### src/rtl/nabp_angle_scheduler_pkg.sv
// -----------------------------------------------------------------------------
// nabp_angle_scheduler_pkg
// Shared definitions for the NABP angle scheduler:
//   - FSM state encoding of the scheduler
//   - default widths of the three LUT word fields
//   - field offsets of the packed LUT word {sh_base, mp_init, mp_base}
//     (sh_base in the MSBs, mp_base in the LSBs)
//   - width of the optional stall counter (NABP_SCHED_PERF_EN builds)
// -----------------------------------------------------------------------------
package nabp_angle_scheduler_pkg;

  typedef enum logic [2:0] {
    ST_IDLE      = 3'd0,
    ST_FETCH     = 3'd1,
    ST_LATCH     = 3'd2,
    ST_WAIT_ITR  = 3'd3,
    ST_WAIT_SWAP = 3'd4,
    ST_DRAIN     = 3'd5
  } sched_state_e;

  // Default field widths of a LUT word.
  localparam int DEF_SH_W = 10;
  localparam int DEF_MI_W = 12;
  localparam int DEF_MB_W = 12;

  // Stall counter width used when NABP_SCHED_PERF_EN is defined.
  localparam int STALL_W = 32;

  // Packing order is {sh, mi, mb}: mb sits at bit 0, mi directly above it,
  // sh on top.
  localparam int LUT_MB_LSB = 0;

  function automatic int lut_mi_lsb(input int mb_w);
    return mb_w;
  endfunction

  function automatic int lut_sh_lsb(input int mi_w, input int mb_w);
    return mi_w + mb_w;
  endfunction

  function automatic int lut_word_w(input int sh_w, input int mi_w, input int mb_w);
    return sh_w + mi_w + mb_w;
  endfunction

endpackage

### src/rtl/nabp_angle_counter.sv
// -----------------------------------------------------------------------------
// nabp_angle_counter
// Projection-angle counter for the scheduler. Counts 0..NUM_ANGLES-1 and
// never wraps: an increment at the last angle holds the value, so the count
// can never address past the end of the angle LUT.
// Ports:
//   clk, reset  clock / asynchronous active-high reset (count -> 0)
//   clr         synchronous clear to 0 (wins over inc)
//   inc         advance by one unless already at the last angle
//   angle       registered current angle
//   is_last     angle == NUM_ANGLES-1
// -----------------------------------------------------------------------------
module nabp_angle_counter #(
  parameter int NUM_ANGLES = 180,
  parameter int ANGLE_W    = 8
) (
  input  logic               clk,
  input  logic               reset,
  input  logic               clr,
  input  logic               inc,
  output logic [ANGLE_W-1:0] angle,
  output logic               is_last
);

  localparam logic [ANGLE_W-1:0] LAST_ANGLE = ANGLE_W'(NUM_ANGLES - 1);

  logic [ANGLE_W-1:0] angle_q;
  logic [ANGLE_W-1:0] angle_d;

  always_comb begin
    angle_d = angle_q;
    if (clr) begin
      angle_d = '0;
    end else if (inc && (angle_q != LAST_ANGLE)) begin
      angle_d = angle_q + 1'b1;
    end
  end

  always_ff @(posedge clk or posedge reset) begin
    if (reset) begin
      angle_q <= '0;
    end else begin
      angle_q <= angle_d;
    end
  end

  assign angle   = angle_q;
  assign is_last = (angle_q == LAST_ANGLE);

endmodule

### src/rtl/nabp_angle_scheduler.sv
// -----------------------------------------------------------------------------
// nabp_angle_scheduler
// Iteration sequencer for the swap-control side of the NABP state control.
// For every projection angle it reads the accumulator bases from the angle
// LUT, presents them with the next-iteration acknowledge, then grants the
// buffer swap (toggling the double-buffer bank) once the PE array has freed
// the other bank. After the last angle's shift phase it pulses done.
//
// Ports:
//   clk, reset        clock / asynchronous active-high reset
//   start             frame start pulse (honoured in IDLE only)
//   abort             synchronous abort back to IDLE, highest priority
//   lut_rd, lut_addr  LUT read strobe and angle address
//   lut_data          LUT word {sh_base, mp_init, mp_base}, valid 1 cycle
//                     after lut_rd
//   sw_next_itr       state control ready for a new iteration (level)
//   sw_swap           state control requests a buffer swap (level)
//   pe_bank_free      PE array has released the non-active bank (level)
//   sw_next_itr_ack   one-cycle next-iteration acknowledge
//   sw_swap_ack       one-cycle swap grant
//   sw_sh_accu_base, sw_mp_accu_init, sw_mp_accu_base
//                     accumulator values for the current angle
//   bank_sel          active buffer bank
//   busy              high whenever the FSM is not IDLE
//   done              one-cycle end-of-frame pulse
//   stall_cycles      (NABP_SCHED_PERF_EN only) cycles spent waiting for
//                     pe_bank_free while a swap is requested
//
// Build option: define NABP_SCHED_PERF_EN to add the stall_cycles counter.
// All outputs come straight from flops.
// -----------------------------------------------------------------------------
module nabp_angle_scheduler
  import nabp_angle_scheduler_pkg::*;
#(
  parameter int NUM_ANGLES = 180,   // >= 1
  parameter int ANGLE_W    = 8,     // 2**ANGLE_W >= NUM_ANGLES
  parameter int SH_W       = DEF_SH_W,
  parameter int MI_W       = DEF_MI_W,
  parameter int MB_W       = DEF_MB_W
) (
  input  logic                        clk,
  input  logic                        reset,
  input  logic                        start,
  input  logic                        abort,
  output logic                        lut_rd,
  output logic [ANGLE_W-1:0]          lut_addr,
  input  logic [SH_W+MI_W+MB_W-1:0]   lut_data,
  input  logic                        sw_next_itr,
  input  logic                        sw_swap,
  input  logic                        pe_bank_free,
  output logic                        sw_next_itr_ack,
  output logic                        sw_swap_ack,
  output logic [SH_W-1:0]             sw_sh_accu_base,
  output logic [MI_W-1:0]             sw_mp_accu_init,
  output logic [MB_W-1:0]             sw_mp_accu_base,
  output logic                        bank_sel,
  output logic                        busy,
`ifdef NABP_SCHED_PERF_EN
  output logic [STALL_W-1:0]          stall_cycles,
`endif
  output logic                        done
);

  localparam int MB_LSB = LUT_MB_LSB;
  localparam int MI_LSB = lut_mi_lsb(MB_W);
  localparam int SH_LSB = lut_sh_lsb(MI_W, MB_W);

  // ---------------------------------------------------------------------------
  // Declarations
  // ---------------------------------------------------------------------------
  sched_state_e state_q, state_d;

  logic               lut_rd_q,      lut_rd_d;
  logic               itr_ack_q,     itr_ack_d;
  logic               swap_ack_q,    swap_ack_d;
  logic [SH_W-1:0]    sh_base_q,     sh_base_d;
  logic [MI_W-1:0]    mp_init_q,     mp_init_d;
  logic [MB_W-1:0]    mp_base_q,     mp_base_d;
  logic               bank_sel_q,    bank_sel_d;
  logic               busy_q,        busy_d;
  logic               done_q,        done_d;

  logic [ANGLE_W-1:0] angle;
  logic               angle_last;
  logic               cnt_clr;
  logic               cnt_inc;

  logic               start_accept;
  logic               swap_grant;
  logic               drain_done;

  // Qualified events, all suppressed by abort so it can override any state.
  assign start_accept = !abort && (state_q == ST_IDLE)      && start;
  assign swap_grant   = !abort && (state_q == ST_WAIT_SWAP) && sw_swap && pe_bank_free;
  assign drain_done   = !abort && (state_q == ST_DRAIN)     && sw_next_itr;

  // ---------------------------------------------------------------------------
  // Angle counter: cleared at frame start, at frame end and on abort;
  // advanced by each granted swap.
  // ---------------------------------------------------------------------------
  assign cnt_clr = abort || start_accept || drain_done;
  assign cnt_inc = swap_grant;

  nabp_angle_counter #(
    .NUM_ANGLES (NUM_ANGLES),
    .ANGLE_W    (ANGLE_W)
  ) u_angle_counter (
    .clk     (clk),
    .reset   (reset),
    .clr     (cnt_clr),
    .inc     (cnt_inc),
    .angle   (angle),
    .is_last (angle_last)
  );

  // ---------------------------------------------------------------------------
  // FSM: state register
  // ---------------------------------------------------------------------------
  always_ff @(posedge clk or posedge reset) begin
    if (reset) begin
      state_q <= ST_IDLE;
    end else begin
      state_q <= state_d;
    end
  end

  // ---------------------------------------------------------------------------
  // FSM: next-state logic
  // Leaving WAIT_ITR / WAIT_SWAP as soon as the request is taken is what keeps
  // a level request that stays high from being acknowledged twice.
  // ---------------------------------------------------------------------------
  always_comb begin
    state_d = state_q;
    if (abort) begin
      state_d = ST_IDLE;
    end else begin
      case (state_q)
        ST_IDLE: begin
          if (start) begin
            state_d = ST_FETCH;
          end
        end
        ST_FETCH: begin
          state_d = ST_LATCH;
        end
        ST_LATCH: begin
          state_d = ST_WAIT_ITR;
        end
        ST_WAIT_ITR: begin
          if (sw_next_itr) begin
            state_d = ST_WAIT_SWAP;
          end
        end
        ST_WAIT_SWAP: begin
          // The angle checked here is the pre-increment one; the next
          // angle's fetch overlaps the shift phase of the current one.
          if (sw_swap && pe_bank_free) begin
            state_d = angle_last ? ST_DRAIN : ST_FETCH;
          end
        end
        ST_DRAIN: begin
          if (sw_next_itr) begin
            state_d = ST_IDLE;
          end
        end
        default: begin
          state_d = ST_IDLE;
        end
      endcase
    end
  end

  // ---------------------------------------------------------------------------
  // FSM: output logic (next values of the output flops)
  // ---------------------------------------------------------------------------
  always_comb begin
    lut_rd_d   = (state_d == ST_FETCH);
    itr_ack_d  = !abort && (state_q == ST_WAIT_ITR) && sw_next_itr;
    swap_ack_d = swap_grant;
    bank_sel_d = bank_sel_q ^ swap_grant;
    busy_d     = (state_d != ST_IDLE);
    done_d     = drain_done;

    // Accumulator values are only loaded at the end of LATCH, i.e. the cycle
    // in which the LUT answers the read issued in FETCH. They then hold until
    // the next LATCH, covering the whole ack window.
    sh_base_d  = sh_base_q;
    mp_init_d  = mp_init_q;
    mp_base_d  = mp_base_q;
    if (!abort && (state_q == ST_LATCH)) begin
      sh_base_d = lut_data[SH_LSB +: SH_W];
      mp_init_d = lut_data[MI_LSB +: MI_W];
      mp_base_d = lut_data[MB_LSB +: MB_W];
    end
  end

  always_ff @(posedge clk or posedge reset) begin
    if (reset) begin
      lut_rd_q   <= 1'b0;
      itr_ack_q  <= 1'b0;
      swap_ack_q <= 1'b0;
      sh_base_q  <= '0;
      mp_init_q  <= '0;
      mp_base_q  <= '0;
      bank_sel_q <= 1'b0;
      busy_q     <= 1'b0;
      done_q     <= 1'b0;
    end else begin
      lut_rd_q   <= lut_rd_d;
      itr_ack_q  <= itr_ack_d;
      swap_ack_q <= swap_ack_d;
      sh_base_q  <= sh_base_d;
      mp_init_q  <= mp_init_d;
      mp_base_q  <= mp_base_d;
      bank_sel_q <= bank_sel_d;
      busy_q     <= busy_d;
      done_q     <= done_d;
    end
  end

  // The counter register doubles as the LUT address register.
  assign lut_addr        = angle;
  assign lut_rd          = lut_rd_q;
  assign sw_next_itr_ack = itr_ack_q;
  assign sw_swap_ack     = swap_ack_q;
  assign sw_sh_accu_base = sh_base_q;
  assign sw_mp_accu_init = mp_init_q;
  assign sw_mp_accu_base = mp_base_q;
  assign bank_sel        = bank_sel_q;
  assign busy            = busy_q;
  assign done            = done_q;

  // ---------------------------------------------------------------------------
  // Optional swap-stall counter. Cleared only by an accepted start and
  // deliberately left alone by abort so an aborted frame can be inspected.
  // ---------------------------------------------------------------------------
`ifdef NABP_SCHED_PERF_EN
  logic [STALL_W-1:0] stall_q, stall_d;
  logic               swap_stall;

  assign swap_stall = (state_q == ST_WAIT_SWAP) && sw_swap && !pe_bank_free;

  always_comb begin
    stall_d = stall_q;
    if (start_accept) begin
      stall_d = '0;
    end else if (swap_stall && (stall_q != {STALL_W{1'b1}})) begin
      stall_d = stall_q + 1'b1;
    end
  end

  always_ff @(posedge clk or posedge reset) begin
    if (reset) begin
      stall_q <= '0;
    end else begin
      stall_q <= stall_d;
    end
  end

  assign stall_cycles = stall_q;
`endif

endmodule

### config.mk
export PLATFORM = asap7
export DESIGN_NAME = nabp_angle_scheduler
export DESIGN_NICKNAME = d
export VERILOG_FILES = /design/src/rtl/nabp_angle_scheduler_pkg.sv /design/src/rtl/nabp_angle_counter.sv /design/src/rtl/nabp_angle_scheduler.sv
export SDC_FILE = /design/constraint.sdc
export NUM_CORES = 1
export LEC_CHECK = 0
export BUFFER_PORTS_ARGS = -buffer_cell BUFx3_ASAP7_75t_R
export CORE_ASPECT_RATIO = 1.25
export CORE_MARGIN = 2.5
export CORE_UTILIZATION = 48
export CORNER = BC
export CTS_BUF_LIST = BUFx2_ASAP7_75t_R
export DETAILED_ROUTE_END_ITERATION = 10
export GPL_TIMING_DRIVEN = 0
export HOLD_SLACK_MARGIN = 6.0
export PLACE_DENSITY = 0.87
export SETUP_SLACK_MARGIN = 2.0
export SYNTH_ARGS = -nofsm -noshare
export SYNTH_HDL_FRONTEND = slang
export SYNTH_SLANG_ARGS = --single-unit
### constraint.sdc
# times in ps, capacitances in fF
create_clock -name clk -period 200 [get_ports clk]
set_clock_uncertainty 15 [all_clocks]
set_input_delay 20 -clock clk [delete_from_list [all_inputs] [get_ports clk]]
set_output_delay 20 -clock clk [all_outputs]
set_load 2 [all_outputs]
* Yosys cells after proc, flatten, opt, wreduce, memory -nomap -nowiden
Cells that the tools add are included.
W data, S select, Z words.
** Word-level totals
- Register bits after elaboration :: 51
- Logic and storage cells :: 48
** Operators by class
- Add/subtract/negate cells :: 1
- Reduce and logical (&&, ||, !) cells :: 18
- Mux-type cells :: 9
- Eq/ne operators :: 8
- Bitwise gates (word level) :: 1
** Operator list (number)
- $mux W3 :: 6
- $pmux W3 S6 :: 1
- $mux W8 :: 2
- $logic_and A1 B1 Y1 :: 12
- $add A8 B1 Y8 const B :: 1
- $eq A8 B8 Y1 const B :: 1
- $ne A8 B8 Y1 const B :: 1
- $eq A3 B1 Y1 const B :: 2
- $eq A3 B2 Y1 const B :: 2
- $eq A3 B3 Y1 const B :: 2
- $logic_not A3 Y1 :: 1
- $reduce_bool A3 Y1 :: 1
- $logic_or A1 B1 Y1 :: 2
- $reduce_bool A2 Y1 :: 1
- $logic_not A1 Y1 :: 1
- $xor A1 B1 Y1 :: 1

* Depth between registers and ports, before layout
- Depth after elaboration :: 7
- Depth in mapped cells :: 7
- Gate-level depth less buffers :: 5

* Hierarchy
From an unflattened synthesis, not the netlist that was laid out.
** Unflattened totals
- Cells, all modules :: 246
- Area, all modules :: 36.042 µm²
** By module, submodules not included
- nabp_angle_scheduler :: sequential area each 16.300 µm², cells an instance 198, area each 29.393 µm², instances 1
- nabp_angle_counter :: sequential area each 3.033 µm², cells an instance 48, area each 6.648 µm², instances 1

* Worst setup path after synthesis
Ideal clock, no wire load.
- Kind :: register to register
- Start point :: register state_q[1]
- End point :: register u_angle_counter.angle_q[6], in the netlist u_angle_counter.angle[6]
- Stages on the path, launching flop included :: 7
- Buffers on the path :: 1
- Period minus slack after synthesis :: 209.4 ps
- Data required time :: 170.2 ps
- Path slack :: -9.4 ps
- Arrival time :: 179.6 ps
- Library setup time :: 14.8 ps
- Path through :: DFFASRHQNx1 -> INVx1 -> OR5x1 -> BUFx6f -> OR5x1 -> NAND2x1 -> AND3x2
** Between the ends
- Cells in the longest elaborated chain, start to end :: 6
- Elaborated cells on any way between the ends :: 15
- Classes of those cells :: eq/ne: 2; mux: 1; reduce/logical: 12
** Ends and longest elaborated chain
- start, declared :: RTL line nabp_angle_scheduler.sv:71 : sched_state_e state_q, state_d;
- start signal, assigned :: RTL line nabp_angle_scheduler.sv:123 : state_q <= state_d;
- $eq A3 B3 Y1 / $logic_not A3 Y1 (equally long branches) :: RTL line nabp_angle_scheduler.sv:94, nabp_angle_scheduler.sv:93
- $logic_and A1 B1 Y1, on equally long branches (2 in series) :: RTL line nabp_angle_scheduler.sv:94, nabp_angle_scheduler.sv:93
- $logic_and A1 B1 Y1 / $logic_or A1 B1 Y1 (equally long branches) :: RTL line nabp_angle_scheduler.sv:94, nabp_angle_scheduler.sv:101
- $logic_and A1 B1 Y1 / $logic_or A1 B1 Y1 (equally long branches) :: RTL line nabp_angle_counter.sv:34, nabp_angle_scheduler.sv:101
- $reduce_bool A2 Y1 (no source line) / $mux W8 (equally long branches)
- end signal, assigned :: RTL line nabp_angle_counter.sv:43 : angle_q <= angle_d;
- end, declared :: RTL line nabp_angle_counter.sv:27 : logic [ANGLE_W-1:0] angle_q;
Several ways; a longest one is shown, not always the timed one.
A chain may end at the register's enable or synchronous reset.

* Worst setup path in the final report
- Start point :: register state_q[0]
- End point :: register u_angle_counter.angle_q[6], in the netlist u_angle_counter.angle[6]
Same word-level chain as after synthesis.

==> summary.md <==
| Metric | Value |
|---|---|
| Outcome | finished with violations |
| Failing checks | setup timing |
| Crit path largest cell delay | roughly 47 ps |
| Fin nets | 558 |
| R2R setup slack | -6 ps |
| CP Max Fanout | 5 |
| Crit-path leading delay family | simple AND/OR/NAND/NOR gates |
| Final Max Tran Viols | 0 |
| Reg area | 19.3 um^2 |
| Synth cell types | 28 |
| DR pass1 iterations | 3 |
| Top Layer Used | M5 |
| Grt total ovfl | 0 |
| Routed Antenna Nets | 0 |
| Num CTS Buffers | 5 |
| Seq cells post-synth | 51 |
| Synth warnings | 1 |
| Clock insertion delay at the later pin of the skew report | 42 ps |
| R2R Path End | u_angle_counter.angle[6] |
| Slew Limit Headroom | 0.872 |
| RSZ-0062 raised after global routing | yes |
| Worst Setup Start Kind | flop |
| Worst r2r src | state_q[0] |
| Hold path start | sw_next_itr |
| Die area | 184 um^2 |
| Residual DRC | 0 |
| Sequential element share of the synthesized area | 0.553 |
| Mapped Cells | 240 |
| Cell count of the worst reg-to-reg path | 7 |
| Die X | between 10 and 15 um |
| Total GRT Usage | 0.0676 |
| Wire length on M2 | 335 um |
| Leak | 32.2 nW |
| Placed cell area | 47.2 um^2 |
| Root Driver | BUFx2 |
| Total Wirelength | 1080 um |
| H-Tree Depth | 2 |
| Sink Count | 51 |
| CP Cell Sequence | BUFx6f, INVx5, OR5x1, BUFx6f, OR5x1, NAND2x1, AND3x2 |
| Worst setup path category | flop to flop |
| Nature of the critical path endpoint | flop |
| I/O Pins | roughly 90 |
| Post-DP HPWL | ~700 um |
| Drt wl/cell | 1.85 um |
| RD Place Congestion | 0.524 |
| Worst slack at placement | -13.7 ps |
| Clock Pin Slew Worst Setup and Hold Paths | between 30 and 40 ps |
| Final WS setup | -6.08 ps |
| CP max-delay cell | DFFASRHQNx1 |
| Die H | roughly 15 um |
| Core footprint | 69.4 um^2 |
| Syn avg cell area | 0.146 um^2 |
| Number of global-route vias before repair | 3072 |
| Initial Util | 0.504 |
| CTS tree | built |
| Hold endpoint | state_q[1] |
| Max VDD drop | 5.45 mV |
| Largest net degree at the start of global routing | 23 |
| Max-cap violations | 0 |
| Final setup fails | 24 |
| Multi-input logic area | 12.1 um^2 |
| Fillers | 281 |
| Vias | 3240 |
| Row cnt | 34 |
| Synth-to-Final Area Change | 65.4% |
| Pwr dens | 22200 mW/mm^2 |
| M3 wire len | 579 um |
| Vias per cell | 5.53 |
| Required @ worst endpoint | 214 ps |
| Port-buffer cells | 87 |
| Final Cycle Share | 1.03 |
| Buffer and inverter count on the worst path | 3 |
| Hold depth | 5 |
| Design area | 57.8 um^2 |
| Cell Area, Synth | 34.9 um^2 |
| First-pass GRT wire length | 1610 um |
| Share of cells above drive strength 1 | 0.569 |
| Fin. Hold Viols | 0 |
| Post-route core utilization | 0.833 |
| M4 WL post-DR | 118 um |
| Worst Path Arrival | between 200 and 250 ps |
| Final min period | around 210 ps |
| F_max | approximately 4.9 GHz |
| Slew @ Worst Pin | between 40 and 50 ps |
| Ant diodes | 0 |
| Initial DRC Count | 90 |
| Max clock buf depth | 2 |
| Min-delay worst type | input pin to flop |
[flip-flops by register name, indices dropped and copies added, names as in the netlist]
register               cells
busy                       1
sw_next_itr_ack            1
done                       1
sw_mp_accu_base           12
sw_mp_accu_init           12
lut_rd                     1
u_angle_counter.angle      8
state_q                    3
sw_swap_ack                1
sw_sh_accu_base           10
bank_sel                   1
[final cells by class]
| cell class | count | share of cell area |
|---|---|---|
| repair buffers | 220 | 0.310 |
| clock inverters | 2 | 0.00252 |
| multi-input cells | 122 | 0.210 |
| well taps | 68 | 0.0343 |
| plain buffers | 11 | 0.0194 |
| flip-flops and latches | 51 | 0.335 |
| clock buffers | 6 | 0.00757 |
| tie cells | 51 | 0.0386 |
| inverters | 55 | 0.0429 |
[repair_timing]
action,4_1_cts,5_1_grt
hold buffers,101,14
resized for setup,7,3
endpoints found under the setup margin,40,42
hold endpoints to repair,60,14
setup buffers,11,5
pin swaps,5,3
[per-stage QoR]
step	hold slack [ps]	power (mW)	std cells	setup TNS, ps
2_1_floorplan	9.88	0.840	290	-11.6
5_1_grt	6.80	1.32	586	-217
4_1_cts	-2.75	1.26	567	-36.5
3_5_place_dp	20.7	1.05	447	-312
6_report	8.40	1.28	586	-69.6
3_3_place_gp	20.6	1.04	445	-248
[power breakdown]
| group | switching (mW) | total (mW) | leakage (nW) | internal (mW) |
|---|---|---|---|---|
| Sequential | 0.0741 | 0.538 | 5.95 | 0.464 |
| Combinational | 0.243 | 0.577 | 25.9 | 0.334 |
| Clock | 0.121 | 0.167 | 0.359 | 0.0459 |
| Total | 0.438 | 1.28 | 32.2 | 0.844 |
[worst min-delay path: stages]
cell,delay [ps]
BUFx2,10
BUFx3,14
AND3x1,17
OR3x1,13
INVx1,7
[cell usage after synthesis]
library cell	count	area share
INVx1	54	0.068
DFFASRHQNx1	51	0.55
NAND2x1	38	0.095
OA21x2	34	0.099
AND2x2	9	0.023
AND3x1	7	0.018
BUFx2	6	0.013
NOR2x1	5	0.013
OR3x1	4	0.010
BUFx3	3	0.0075
OAI21x1	3	0.010
XNOR2x1	3	0.015
AO21x1	2	0.0050
AOI221x1	2	0.012
BUFx6f	2	0.0083
OR2x2	2	0.0050
OR3x2	2	0.0058
OR4x2	2	0.0067
OR5x1	2	0.0067
AND3x2	1	0.0029
AND4x2	1	0.0033
AND5x1	1	0.0033
AOI21x1	1	0.0033
INVx5	1	0.0029
OA211x2	1	0.0033
OR4x1	1	0.0029
TIEHIx1	1	0.0013
XNOR2x2	1	0.0046
[routing by layer]
metal / global-route usage / up-vias
M2: 0.127 / 1709
M4: 0.0292 / 49
M5: 0.0239 / 0
M6: 0 / 0
M7: 0 / -
M3: 0.146 / 254
M1: - / 1228
[worst max path at each step]
stage | to | depth (start not counted) | start | slack, ps
finish | u_angle_counter.angle[6] | 7 | state_q[0] | -6
global route | u_angle_counter.angle[6] | 7 | state_q[0] | -11
CTS | u_angle_counter.angle[6] | 7 | state_q[0] | -5
detailed placement | u_angle_counter.angle[6] | 6 | state_q[1] | -14
global placement | u_angle_counter.angle[6] | 7 | state_q[0] | -14
floorplan | u_angle_counter.angle[6] | 7 | state_q[0] | -8
[logic make-up after synthesis]
kind of cell | after synthesis | share of synthesized area
other | 1 | 0.00125
AND/OR/NAND/NOR | 75 | 0.194
buffers and inverters | 66 | 0.0989
flip-flops | 51 | 0.553
XOR/XNOR | 4 | 0.0196
AO/OA/AOI/OAI | 43 | 0.133
[cells in the final DEF, fill, tap and decap left out, types with 2 or more instances in the layout]
cell type and n:
BUFx2 123, BUFx3 106, INVx1 53, DFFASRHQNx1 51
TIEHIx1 51, NAND2x1 38, OA21x2 34, AND2x2 9
AND3x1 7, NOR2x1 5, BUFx6f 3, BUFx4f 3
OR3x2 3, XNOR2x1 3, OR3x1 3, OAI21x1 3
OR4x2 2, AO21x1 2, INVx2 2, OR5x1 2
OR2x2 2, AOI221x1 2
No activity file was read; power rests on OpenSTA's default activity.
